`src/rtl/store_commit_queue.sv`:
```
// -----------------------------------------------------------------------------
// store_commit_queue
//
// Captures committed stores (SB/SH/SW) from the reorder buffer's memory-commit
// output in an in-order FIFO and drains them, one byte per cycle, to the
// byte-serial RAM port under a request/grant handshake with the memory
// arbiter. Non-store commit traffic is ignored. sq_full back-pressures commit.
//
// Ports:
//   clk, rst             clock, asynchronous active-high reset
//   rdy                  global enable; low freezes every register
//   MC_output_valid      commit strobe
//   MC_OP_ID             committed op id (only `SB/`SH/`SW are captured)
//   MC_value, MC_addr    store data and byte address
//   sq_full, sq_empty    occupancy status (combinational)
//   mem_req, mem_gnt     RAM port request (registered) / arbiter grant
//   mem_a, mem_dout      RAM byte address / write byte (registered)
//   mem_wr               RAM write strobe (registered)
//   err_overflow         sticky: a store arrived while the queue was full
//   ld_probe_addr        load address probe
//   ld_probe_hit         a pending store covers the probed word
//
// Build option: define STORE_COMMIT_FWD_CHECK_EN to enable the load probe
// compare; otherwise ld_probe_hit is tied low and no compare logic exists.
// -----------------------------------------------------------------------------
`ifndef OpIdBus
`define OpIdBus 5:0
`endif
`ifndef DataWidth
`define DataWidth 31:0
`endif
`ifndef AddrWidth
`define AddrWidth 31:0
`endif
`ifndef SB
`define SB 6'd17
`endif
`ifndef SH
`define SH 6'd18
`endif
`ifndef SW
`define SW 6'd19
`endif

module store_commit_queue #(
   parameter int DEPTH = 8,
   parameter int PTR_W = 3
) (
   input  logic               clk,
   input  logic               rst,
   input  logic               rdy,
   input  logic               MC_output_valid,
   input  logic [`OpIdBus]    MC_OP_ID,
   input  logic [`DataWidth]  MC_value,
   input  logic [`AddrWidth]  MC_addr,
   output logic               sq_full,
   output logic               sq_empty,
   output logic               mem_req,
   input  logic               mem_gnt,
   output logic [`AddrWidth]  mem_a,
   output logic [7:0]         mem_dout,
   output logic               mem_wr,
   output logic               err_overflow,
   input  logic [`AddrWidth]  ld_probe_addr,
   output logic               ld_probe_hit
);

   localparam logic [1:0] ST_IDLE  = 2'd0;
   localparam logic [1:0] ST_REQ   = 2'd1;
   localparam logic [1:0] ST_WRITE = 2'd2;
   localparam logic [1:0] ST_POP   = 2'd3;

   localparam logic [PTR_W:0] CNT_ZERO = (PTR_W+1)'(0);
   localparam logic [PTR_W:0] CNT_ONE  = (PTR_W+1)'(1);
   localparam logic [PTR_W:0] CNT_FULL = (PTR_W+1)'(DEPTH);
   localparam logic [PTR_W-1:0] PTR_ONE = PTR_W'(1);

   // Entry storage: byte address, store data, index of the last byte (size-1)
   logic [31:0]      addr_mem_q  [0:DEPTH-1];
   logic [31:0]      value_mem_q [0:DEPTH-1];
   logic [1:0]       last_mem_q  [0:DEPTH-1];

   logic [PTR_W-1:0] head_q, tail_q;
   logic [PTR_W:0]   count_q, count_d;
   logic [1:0]       state_q, state_d;
   logic [1:0]       byte_idx_q, byte_idx_d;
   logic             mem_req_q, mem_req_d;
   logic             mem_wr_q, mem_wr_d;
   logic [31:0]      mem_a_q, mem_a_d;
   logic [7:0]       mem_dout_q, mem_dout_d;
   logic             err_overflow_q;

   logic             is_store_s;
   logic [1:0]       op_last_s;
   logic             enq_s, ovf_s, pop_s;
   logic [31:0]      head_addr_s, head_value_s;
   logic [1:0]       head_last_s;

   // Little-endian byte k of a 32-bit store value
   function automatic logic [7:0] sel_byte(input logic [31:0] v, input logic [1:0] k);
      logic [7:0] b;
      case (k)
         2'd0:    b = v[7:0];
         2'd1:    b = v[15:8];
         2'd2:    b = v[23:16];
         default: b = v[31:24];
      endcase
      return b;
   endfunction

   // Decode committed op into store / last-byte index
   always_comb begin
      is_store_s = 1'b0;
      op_last_s  = 2'd0;
      case (MC_OP_ID)
         `SB:     begin is_store_s = 1'b1; op_last_s = 2'd0; end
         `SH:     begin is_store_s = 1'b1; op_last_s = 2'd1; end
         `SW:     begin is_store_s = 1'b1; op_last_s = 2'd3; end
         default: begin is_store_s = 1'b0; op_last_s = 2'd0; end
      endcase
   end

   assign sq_full  = (count_q == CNT_FULL);
   assign sq_empty = (count_q == CNT_ZERO) && (state_q == ST_IDLE);

   // Full is judged on the registered count, so a POP in the same cycle
   // does not open a slot for the incoming store.
   assign enq_s = rdy & MC_output_valid & is_store_s & ~sq_full;
   assign ovf_s = rdy & MC_output_valid & is_store_s & sq_full;
   assign pop_s = rdy & (state_q == ST_POP);

   assign head_addr_s  = addr_mem_q[head_q];
   assign head_value_s = value_mem_q[head_q];
   assign head_last_s  = last_mem_q[head_q];

   // Occupancy next-state
   always_comb begin
      count_d = count_q;
      case ({enq_s, pop_s})
         2'b10:   count_d = count_q + CNT_ONE;
         2'b01:   count_d = count_q - CNT_ONE;
         default: count_d = count_q;
      endcase
   end

   // Drain FSM and registered RAM-port outputs. mem_req is kept high across
   // WRITE/POP only while another entry is waiting behind the one in flight.
   always_comb begin
      state_d    = state_q;
      byte_idx_d = byte_idx_q;
      mem_req_d  = mem_req_q;
      mem_wr_d   = mem_wr_q;
      mem_a_d    = mem_a_q;
      mem_dout_d = mem_dout_q;
      case (state_q)
         ST_IDLE: begin
            if (count_q != CNT_ZERO) begin
               state_d   = ST_REQ;
               mem_req_d = 1'b1;
            end else begin
               mem_req_d = 1'b0;
            end
         end
         ST_REQ: begin
            if (mem_gnt) begin
               state_d    = ST_WRITE;
               byte_idx_d = 2'd0;
               mem_wr_d   = 1'b1;
               mem_a_d    = head_addr_s;
               mem_dout_d = sel_byte(head_value_s, 2'd0);
               mem_req_d  = (count_d > CNT_ONE);
            end else begin
               mem_req_d = 1'b1;
            end
         end
         ST_WRITE: begin
            if (byte_idx_q == head_last_s) begin
               state_d    = ST_POP;
               mem_wr_d   = 1'b0;
               mem_a_d    = 32'd0;
               mem_dout_d = 8'd0;
               mem_req_d  = (count_d > CNT_ONE);
            end else begin
               byte_idx_d = byte_idx_q + 2'd1;
               mem_a_d    = head_addr_s + {30'd0, byte_idx_d};
               mem_dout_d = sel_byte(head_value_s, byte_idx_d);
               mem_req_d  = (count_d > CNT_ONE);
            end
         end
         ST_POP: begin
            byte_idx_d = 2'd0;
            if (count_d != CNT_ZERO) begin
               state_d   = ST_REQ;
               mem_req_d = 1'b1;
            end else begin
               state_d   = ST_IDLE;
               mem_req_d = 1'b0;
            end
         end
         default: begin
            state_d    = ST_IDLE;
            byte_idx_d = 2'd0;
            mem_req_d  = 1'b0;
            mem_wr_d   = 1'b0;
            mem_a_d    = 32'd0;
            mem_dout_d = 8'd0;
         end
      endcase
   end

   // Control state, pointers and output registers
   always_ff @(posedge clk or posedge rst) begin
      if (rst) begin
         head_q         <= '0;
         tail_q         <= '0;
         count_q        <= '0;
         state_q        <= ST_IDLE;
         byte_idx_q     <= 2'd0;
         mem_req_q      <= 1'b0;
         mem_wr_q       <= 1'b0;
         mem_a_q        <= 32'd0;
         mem_dout_q     <= 8'd0;
         err_overflow_q <= 1'b0;
      end else if (rdy) begin
         count_q    <= count_d;
         state_q    <= state_d;
         byte_idx_q <= byte_idx_d;
         mem_req_q  <= mem_req_d;
         mem_wr_q   <= mem_wr_d;
         mem_a_q    <= mem_a_d;
         mem_dout_q <= mem_dout_d;
         if (enq_s) begin
            tail_q <= tail_q + PTR_ONE;
         end
         if (pop_s) begin
            head_q <= head_q + PTR_ONE;
         end
         if (ovf_s) begin
            err_overflow_q <= 1'b1;
         end
      end
   end

   // Entry payload write; contents are qualified by the pointers, so no reset
   always_ff @(posedge clk) begin
      if (enq_s) begin
         addr_mem_q[tail_q]  <= MC_addr;
         value_mem_q[tail_q] <= MC_value;
         last_mem_q[tail_q]  <= op_last_s;
      end
   end

   assign mem_req      = mem_req_q;
   assign mem_wr       = mem_wr_q;
   assign mem_a        = mem_a_q;
   assign mem_dout     = mem_dout_q;
   assign err_overflow = err_overflow_q;

`ifdef STORE_COMMIT_FWD_CHECK_EN
   logic [DEPTH-1:0] valid_q;
   logic             probe_hit_s;

   // Per-entry valid bits: set on enqueue, cleared when the entry pops
   always_ff @(posedge clk or posedge rst) begin
      if (rst) begin
         valid_q <= '0;
      end else if (rdy) begin
         if (enq_s) begin
            valid_q[tail_q] <= 1'b1;
         end
         if (pop_s) begin
            valid_q[head_q] <= 1'b0;
         end
      end
   end

   // Word-granular overlap of the probe against every pending store
   always_comb begin
      probe_hit_s = 1'b0;
      for (int i = 0; i < DEPTH; i++) begin
         if (valid_q[i] && (addr_mem_q[i][31:2] == ld_probe_addr[31:2])) begin
            probe_hit_s = 1'b1;
         end else begin
            probe_hit_s = probe_hit_s;
         end
      end
   end

   assign ld_probe_hit = probe_hit_s;
`else
   logic unused_probe_s;
   assign unused_probe_s = ^ld_probe_addr;
   assign ld_probe_hit   = 1'b0;
`endif

endmodule

```
`config.mk`:
```
export PLATFORM = asap7
export DESIGN_NAME = store_commit_queue
export DESIGN_NICKNAME = d
export VERILOG_FILES = /design/src/rtl/store_commit_queue.sv
export SDC_FILE = /design/constraint.sdc
export NUM_CORES = 1
export LEC_CHECK = 0
export BUFFER_PORTS_ARGS = -buffer_cell BUFx4_ASAP7_75t_R
export CORE_MARGIN = 0.75
export CORE_UTILIZATION = 31
export CORNER = BC
export CTS_CLUSTER_DIAMETER = 8
export DETAILED_ROUTE_END_ITERATION = 10
export SYNTH_ARGS = -nofsm -noshare
export SYNTH_HDL_FRONTEND = slang
export SYNTH_SLANG_ARGS = --single-unit
```
`constraint.sdc`:
```
# times in ps, capacitances in fF
create_clock -name clk -period 620 [get_ports clk]
set_input_delay 124 -clock clk [delete_from_list [all_inputs] [get_ports clk]]
set_output_delay 124 -clock clk [all_outputs]
set_load 5 [all_outputs]
```
==> flow_summary_export.csv, run 1 <==
group,metric,value,unit
setup_path,cp_max_fo,93,
layout,nets,3226,
cts,clockBufferDepth,3,
logic_synthesis,syn_avg_cell_area,0.128,µm²
floorplanning,die_w,37.3,µm
status,status,"finished clean",
hold_path,hold_class,"reg2reg",
placed_design,port_buffers,119,
cts,cts_tree,"built",
setup_path,cp-start-kind,"register",
power,leakagePower,264,nW
power,ir_drop,4.83,mV
floorplanning,fp.coreArea,0.00127,mm²
cts,clockRootBuffer,"BUFx8",
grt,grt_pass1_vias,22340,
sta,hold_viol_final,0,
cts,cts.clk_slew.worst_paths,16,ps
routing,ant_nets,0,
placed_design,place_congestion,0.543,
layout,diodes,0,
sta,period_needed,464,ps
sta,fin_crit_sh,0.749,
grt,grt-ovfl-total,0,
setup_path,cp.arrival,521,ps
floorplanning,rows,132,
logic_synthesis,ys_seq_area_frac,0.443,
placed_design,place_area,408,µm²
layout,drive_gt1_frac,0.204,
cts,clock-sinks,585,
routing,via_per_inst,7.39,
grt,grt_pass1_wl,12900,µm
logic_synthesis,ys.flop_type,"DFFHQNx1",
power,p_per_area,13600,mW/mm²
layout,area_delta_synth_final,7.23,%
sta,fin_skew,9.76,ps
floorplanning,initial_core_util,0.311,
sta,finalSetupViolCount,0,
cts,postCtsSetupBuffers,0,
placed_design,hpwl,5360,µm
sta,rsz0062_at_grt,"no",
run,drv_cap,0,
layout,final_core_util,0.334,
logic_synthesis,ys_ff_latch,585,
setup_path,worstPathRequired,677,ps
logic_synthesis,synth_cells,3094,
cts,ctsHtreeMaxLevel,2,
logic_synthesis,ys_warn_count,1,
routing,dr.pass1.iters,4,
routing,drc,0,
cts,hold_buffers,0,
sta,worst_slew_pin_slew,280,ps
grt,grt_max_degree,137,
sta,maxSlewViolCount,0,
floorplanning,ios,153,
setup_path,path_class,"reg2reg",
sta,slew_headroom,0.124,
routing,drtIter0Drc,569,
placed_design,dp_worst_setup_slack,162,ps
setup_path,end_kind,"register",
sta,tns,0,ps
cts,ctsResizeCount,0,
floorplanning,die_h,37.3,µm
floorplanning,die_area,0.00139,mm²
routing,wirelength,8670,µm
routing,routedWlPerCell,2.49,µm
layout,finalInstanceArea,425,µm²
cts,insertion_delay,75,ps
logic_synthesis,ys_types,49,
logic_synthesis,synthArstFlopShare,0.0974,
power,power.total,5.77,mW
logic_synthesis,synth_area,397,µm²
routing,vias,25670,
sta,fmax,2150,MHz
grt,gr-usage-all-layers,0.0731,
cts,cts_made_buffers,37,
sta,setup_ws,156,ps
## critical path, cell delays in order, from the launching register on
cell         delay [ps]
DFFASRHQNx1          53
BUFx6f               43
NAND2x1              56
OA22x2               36
OA211x2              36
NOR2x1               13
FAx1                 24
INVx1                13
OA31x2               30
AND5x2               40
AND5x1               32
XNOR2x2              25
OR3x1                23
OAI21x1               7
## layout make-up
type | count | area [µm²]
Tie cell | 58 | 2.54
Fill cell | 5908 | 849
Sequential cell | 585 | 176
Clock inverter | 17 | 3.78
Multi-Input combinational cell | 1997 | 191
Inverter | 283 | 12.5
Clock buffer | 48 | 13.5
Timing Repair Buffer | 156 | 16.5
Tap cell | 331 | 9.65
## Yosys cell counts, types with 3 or more instances
cell type | number | share of area
AO33x2 | 8 | 0.0029
BUFx6f | 6 | 0.0022
OAI21x1 | 16 | 0.0047
OA22x2 | 15 | 0.0055
NAND2x1 | 234 | 0.052
AND2x2 | 65 | 0.014
OR2x2 | 16 | 0.0035
AO21x1 | 598 | 0.13
OR3x1 | 72 | 0.016
AOI21x1 | 10 | 0.0029
AO31x2 | 6 | 0.0035
OA21x2 | 31 | 0.0080
AO32x1 | 7 | 0.0021
NOR2x1 | 542 | 0.12
AND5x1 | 8 | 0.0024
AO22x1 | 15 | 0.0050
DFFASRHQNx1 | 57 | 0.054
OR4x1 | 18 | 0.0046
XNOR2x2 | 22 | 0.0089
AND4x1 | 23 | 0.0059
INVx1 | 280 | 0.031
BUFx3 | 20 | 0.0044
BUFx2 | 197 | 0.036
DFFHQNx1 | 528 | 0.39
OA211x2 | 225 | 0.066
XOR2x1 | 5 | 0.0022
AND3x1 | 25 | 0.0055
OAI22x1 | 10 | 0.0037
BUFx4f | 3 | 0.00088
XOR2x2 | 13 | 0.0053
## stage by stage
| stage | hold WS [ps] | cells |
|---|---|---|
| after detailed placement | 39.9 | 3410 |
| final | 39.7 | 3475 |
| after global routing | 41.2 | 3475 |
| after floorplan | 36.9 | 3150 |
| after global placement | 39.9 | 3409 |
| after CTS | 39.9 | 3475 |
## worst paths after layout
check                           from     endpoint  slack, ps  cells past startpoint
max                        head_q[1]    mem_a[19]        156                     13
min                         mem_a[1]     mem_a[1]         40                      1
max reg2reg                head_q[1]    mem_a[19]        156                     13
min reg2reg                 mem_a[1]     mem_a[1]         40                      1
max in group asynchronous        rst     mem_a[6]        489                      3
min in group asynchronous        rst  mem_dout[7]         88                      3
## per-layer routing
metal  wire, µm  part of all wire  track usage
M2         3980              0.46        0.189
M3         3770              0.43        0.133
M4          623             0.072       0.0179
M5          299             0.035       0.0186
M6            0                 0            0
M7            0                 0            0
## cell families (layout without fill, tap and decap cells)
kind of cell / count (synthesis) / in the layout / share of synthesized area
compound gates: 946 / 946 / 0.238
flops: 585 / 585 / 0.443
simple gates: 1010 / 1010 / 0.226
fa+ha+maj: 1 / 1 / 0.000515
buf+inv: 510 / 504 / 0.0758
other cells: 2 / 58 / 0.000221
xor+xnor: 40 / 40 / 0.0164
## report_power, final
| group | switching, mW | internal (mW) | total, mW | leakage [nW] |
|---|---|---|---|---|
| sequential | 0.203 | 1.87 | 2.08 | 74.4 |
| combinational | 1.26 | 1.20 | 2.46 | 174 |
| clock | 0.586 | 0.647 | 1.23 | 15.6 |
| total | 2.04 | 3.72 | 5.77 | 264 |
## sequential cells by signal, indices dropped and copies added (netlist names), 2 cells and up
register	count
addr_mem_q	256
byte_idx_q	2
count_q	4
head_q	3
last_mem_q	16
mem_a	32
mem_dout	8
state_q	2
tail_q	3
value_mem_q	256
## cell usage in the layout (no fill, tap or decap), types with 8 or more instances in the layout
master	count
DFFHQNx1	528
AND4x1	19
OR2x2	16
BUFx4	119
AND5x1	8
BUFx6f	16
TIEHIx1	57
BUFx16f	34
AOI21x1	10
AO22x1	15
AND2x2	65
OAI21x1	16
NOR2x1	540
OA211x2	225
XOR2x2	13
AO21x1	598
XNOR2x2	22
INVx1	279
DFFASRHQNx1	57
AND3x1	23
OR3x1	72
OA21x2	31
NAND2x1	234
BUFx3	20
OR4x1	18
OA22x2	15
OAI22x1	10
AO33x2	8
Power figures use the tool's default switching activity.
==> run 2, diff against run 1 <==
- clock period: 620 -> 395 ps (I/O delays scaled with it)
==> flow_summary_export.csv, run 2 (synthesized netlist as in run 1, its figures left out) <==
group,metric,value,unit
status,status,"finished clean",
power,power.total,8.97,mW
sta,worst_slew_pin_slew,250,ps
cts,cts_tree,"built",
run,drv_cap,0,
routing,via_per_inst,7.33,
setup_path,cp.arrival,441,ps
cts,insertion_delay,76,ps
cts,ctsResizeCount,0,
layout,fillers,5865,
layout,drive_gt1_frac,0.212,
setup_path,worstReg2RegStart,"head_q[1]",
placed_design,place_congestion,0.551,
cts,ctsHtreeMaxLevel,2,
floorplanning,initial_core_util,0.311,
sta,fmax,2610,MHz
routing,routed-wl-m3,3820,µm
setup_path,cp-start-kind,"register",
grt,grt_max_degree,98,
power,leakagePower,267,nW
layout,nets,3258,
floorplanning,die_area,0.00139,mm²
routing,vias,25716,
setup_path,path_class,"reg2reg",
routing,dr.pass1.iters,4,
layout,area_delta_synth_final,8.12,%
grt,gr-usage-all-layers,0.0738,
setup_path,worst_r2r_path_depth,12,
setup_path,worstPathRequired,453,ps
floorplanning,fp.coreArea,0.00127,mm²
floorplanning,die_h,37.3,µm
layout,diodes,0,
hold_path,hold_class,"in2reg",
cts,hold_buffers,0,
power,p_per_area,20900,mW/mm²
setup_path,end_kind,"register",
cts,clock-sinks,585,
placed_design,hpwl,5590,µm
grt,grt_pass1_vias,22411,
sta,maxSlewViolCount,0,
routing,drtIter0Drc,562,
placed_design,port_buffers,119,
grt,grt-ovfl-total,0,
layout,layout_commonest_cell,"AO21x1",
routing,wl_m4,646,µm
floorplanning,rows,132,
sta,finalSetupViolCount,0,
cts,clockBufferDepth,3,
setup_path,rr_endpoint,"mem_a[19]",
routing,wl_m2,3950,µm
routing,routedWlPerCell,2.49,µm
grt,grt_pass1_wl,12900,µm
cts,cts.clk_slew.worst_paths,23,ps
routing,wirelength,8730,µm
setup_path,cp_max_fo,8,
setup_path,crit_start,"head_q[1]",
sta,tns,0,ps
cts,clockRootBuffer,"BUFx8",
sta,fin_skew,9.05,ps
floorplanning,ios,153,
sta,period_needed,383,ps
cts,cts_made_buffers,35,
sta,slew_headroom,0.219,
sta,fin_crit_sh,0.971,
setup_path,crit_end,"mem_a[19]",
setup_path,r2r_slack,12,ps
routing,ant_nets,0,
floorplanning,die_w,37.3,µm
layout,final_cell_mix,"AO21x1, NOR2x1, DFFHQNx1",
sta,rsz0062_at_grt,"no",
power,ir_drop,5.85,mV
routing,drc,0,
sta,hold_viol_final,0,
-- run 2: changes by cell type in the layout (fill, tap and decap cells not counted), sizes merged --
cell     before  now
INV         293  290
CKINVDC       7   10
BUF         204  236
-- run 2: layout make-up --
class	instances	area, µm²	area share
Inverter	283	12.5	0.0291
Tap cell	331	9.65	0.0225
Tie cell	58	2.54	0.00591
Timing Repair Buffer	190	20.6	0.0481
Clock inverter	17	4.32	0.0101
Clock buffer	46	12.3	0.0288
Sequential cell	585	176	0.409
Multi-Input combinational cell	1997	191	0.446
-- run 2: critical path: stages, from the launching register on --
cell and delay, ps:
DFFASRHQNx1 69, OR2x2 36, OR2x2 19, OA211x2 33, NOR2x1 13, FAx1 25, INVx1 11, OA31x2 29
AND5x2 40, AND5x1 32, XNOR2x2 25, OR3x1 23, OAI21x1 6
-- run 2: repair_timing --
item | in CTS | in global routing
setup buffers | 2 | 0
setup endpoints to repair | 2 | 0
endpoints found under the hold margin | 0 | 0
-- run 2: metrics by stage --
step	util	cell area [µm²]	setup slack (ps)	hold slack, ps	std cells
floorplan	-	399	19.7	36.9	3150
global placement	0.323	412	1.12	39.8	3442
detailed placement	0.323	412	-0.0236	40.0	3442
CTS	0.337	429	14.0	20.0	3507
global route	0.337	429	2.50	22.3	3507
finish	0.337	429	11.5	25.8	3507
-- run 2: how the worst min path moves through the flow --
stage	end	start	slack (ps)	depth (start not counted)
2_1_floorplan	mem_a[19]	mem_a[19]	37	1
3_3_place_gp	mem_a[1]	mem_a[1]	40	1
3_5_place_dp	mem_a[0]	mem_a[0]	40	1
4_1_cts	value_mem_q[7][5]	MC_value[5]	20	2
5_1_grt	addr_mem_q[4][22]	MC_addr[22]	22	2
6_report	addr_mem_q[3][10]	MC_addr[10]	26	2
-- run 2: report_power, final --
group	switching (mW)	internal [mW]	total [mW]
registers	0.297	2.94	3.24
logic	2.00	1.91	3.91
clock network	0.902	0.919	1.82
total	3.20	5.77	8.97
-- run 2: per-layer routing --
| metal | global-route usage | up-vias |
|---|---|---|
| M1 | - | 10316 |
| M2 | 0.188 | 14299 |
| M3 | 0.136 | 942 |
| M4 | 0.0192 | 157 |
| M5 | 0.0196 | 2 |
| M6 | 0 | 0 |
| M7 | 0 | - |
==> run 3, diff against run 2 <==
- CORE_MARGIN: 0.75 -> not set
- CORE_UTILIZATION: 31 -> 56
- PLACE_DENSITY: not set -> 0.79
==> flow_summary_export.csv, run 3 (synthesized netlist as in run 1, its figures left out) <==
group,metric,value,unit
status,status,"finished clean",
routing,ant_nets,0,
sta,finalSetupViolCount,0,
routing,drtIter0Drc,734,
cts,cts_made_buffers,35,
sta,fmax,2560,MHz
cts,clockRootBuffer,"BUFx8",
setup_path,cp.arrival,459,ps
hold_path,hold_depth,2,
cts,ctsResizeCount,0,
setup_path,worst_r2r_path_depth,9,
routing,via_per_inst,7.71,
grt,grt_pass1_wl,12600,µm
power,ir_drop,11.1,mV
cts,cts_tree,"built",
placed_design,hpwl,5280,µm
grt,grt_pass1_vias,23996,
setup_path,crit_top_cell,"BUFx6f",
setup_path,worstPathRequired,463,ps
cts,insertion_delay,75,ps
sta,rsz0062_at_grt,"no",
power,power.total,9.07,mW
hold_path,min-delay-start,"MC_value[3]",
floorplanning,die_h,28.6,µm
layout,multi_input_area,191,µm²
placed_design,port_buffers,119,
setup_path,max_stage_delay,80,ps
setup_path,cp-start-kind,"register",
setup_path,end_kind,"register",
sta,hold_viol_final,0,
routing,vias,26356,
cts,clock-sinks,585,
layout,fillers,3337,
power,p_per_area,21200,mW/mm²
grt,grt_max_degree,134,
floorplanning,ios,153,
floorplanning,die_area,819,µm²
sta,fin_skew,10.1,ps
sta,fin_crit_sh,0.990,
layout,diodes,0,
grt,gr-usage-all-layers,0.116,
sta,worst_slew_pin_slew,265,ps
placed_design,dp_worst_setup_slack,14.1,ps
sta,tns,0,ps
sta,setup_ws,3.90,ps
routing,wirelength,8090,µm
power,leakagePower,269,nW
setup_path,slowest_stage,"OA211x2",
setup_path,r2r_slack,4,ps
layout,nets,3252,
floorplanning,initial_core_util,0.564,
layout,final_core_util,0.608,
layout,drive_gt1_frac,0.210,
layout,final_cell_mix,"AO21x1, NOR2x1, DFFHQNx1",
setup_path,path_class,"reg2reg",
setup_path,worstReg2RegStart,"head_q[0]",
layout,layout_commonest_cell,"AO21x1",
sta,maxSlewViolCount,0,
floorplanning,rows,98,
hold_path,holdPathEnd,"value_mem_q[4][3]",
setup_path,cp_max_fo,133,
cts,cts.clk_slew.worst_paths,19,ps
floorplanning,die_w,28.6,µm
routing,dr.pass1.iters,7,
layout,ff_latch_area,176,µm²
sta,hold_ws,25.8,ps
sta,slew_headroom,0.173,
setup_path,rr_endpoint,"mem_dout[0]",
placed_design,place_congestion,0.582,
routing,drc,0,
run,drv_cap,0,
sta,period_needed,391,ps
setup_path,cp_cell_sequence,"BUFx6f -> BUFx6f -> BUFx6f -> OA211x2 -> OR3x1 -> OA21x2 -> AO32x1 -> OA21x2 -> OA22x2",
grt,grt-ovfl-total,0,
hold_path,hold_class,"in2reg",
floorplanning,fp.coreArea,703,µm²
routing,routedWlPerCell,2.37,µm
cts,ctsHtreeMaxLevel,2,
layout,area_delta_synth_final,7.73,%
cts,clockBufferDepth,3,
-- run 3: worst max-delay path by stage --
stage,start,end,slack (ps),cells past startpoint
after floorplan,head_q[0],mem_a[19],20,16
after global placement,head_q[1],mem_a[19],16,12
after detailed placement,head_q[1],mem_a[19],14,12
after CTS,head_q[1],mem_a[19],9,12
after global routing,head_q[0],mem_a[19],7,15
final,head_q[0],mem_dout[0],4,9
-- run 3: metrics by stage --
step,cells,instance area (µm²)
after floorplan,3150,399
after global placement,3350,409
after detailed placement,3350,409
after CTS,3414,427
after global routing,3417,427
final,3417,427
-- run 3: layout make-up --
cell class                 count  share of cell area
sequential                   585               0.411
timing repair buffer         184              0.0481
tie                           58             0.00594
clock inverter                12             0.00795
inverter                     283              0.0292
tap                          246              0.0168
clock buffer                  52              0.0334
multi-input combinational   1997               0.448
-- run 3: critical path, delay by kind of cell, from the launching register on --
family / cells / cell delay (ps)
and+or+nand+nor: 1 / 22
DFF: 1 / 43
AOI/OAI and AO/OA: 5 / 155
buffers and inverters: 3 / 81
-- run 3: what timing repair did --
| action | CTS | global route |
|---|---|---|
| setup endpoints to repair | 0 | 2 |
| setup buffers | 0 | 2 |
| hold buffers | 0 | 0 |
-- run 3: metal layers --
| metal | GRT usage | vias up | routed length, µm |
|---|---|---|---|
| M7 | 0.000203 | - | 1 |
| M1 | - | 10305 | - |
| M4 | 0.0345 | 139 | 1060 |
| M6 | 0.000150 | 2 | 7 |
| M3 | 0.226 | 1596 | 3750 |
| M5 | 0.0216 | 6 | 196 |
| M2 | 0.286 | 14308 | 3070 |
-- run 3: power by group --
group	leakage (nW)	total [mW]	internal (mW)	switching [mW]
clock	15.7	1.92	1.05	0.870
sequential	74.4	3.24	2.94	0.299
combinational	179	3.91	1.92	1.99
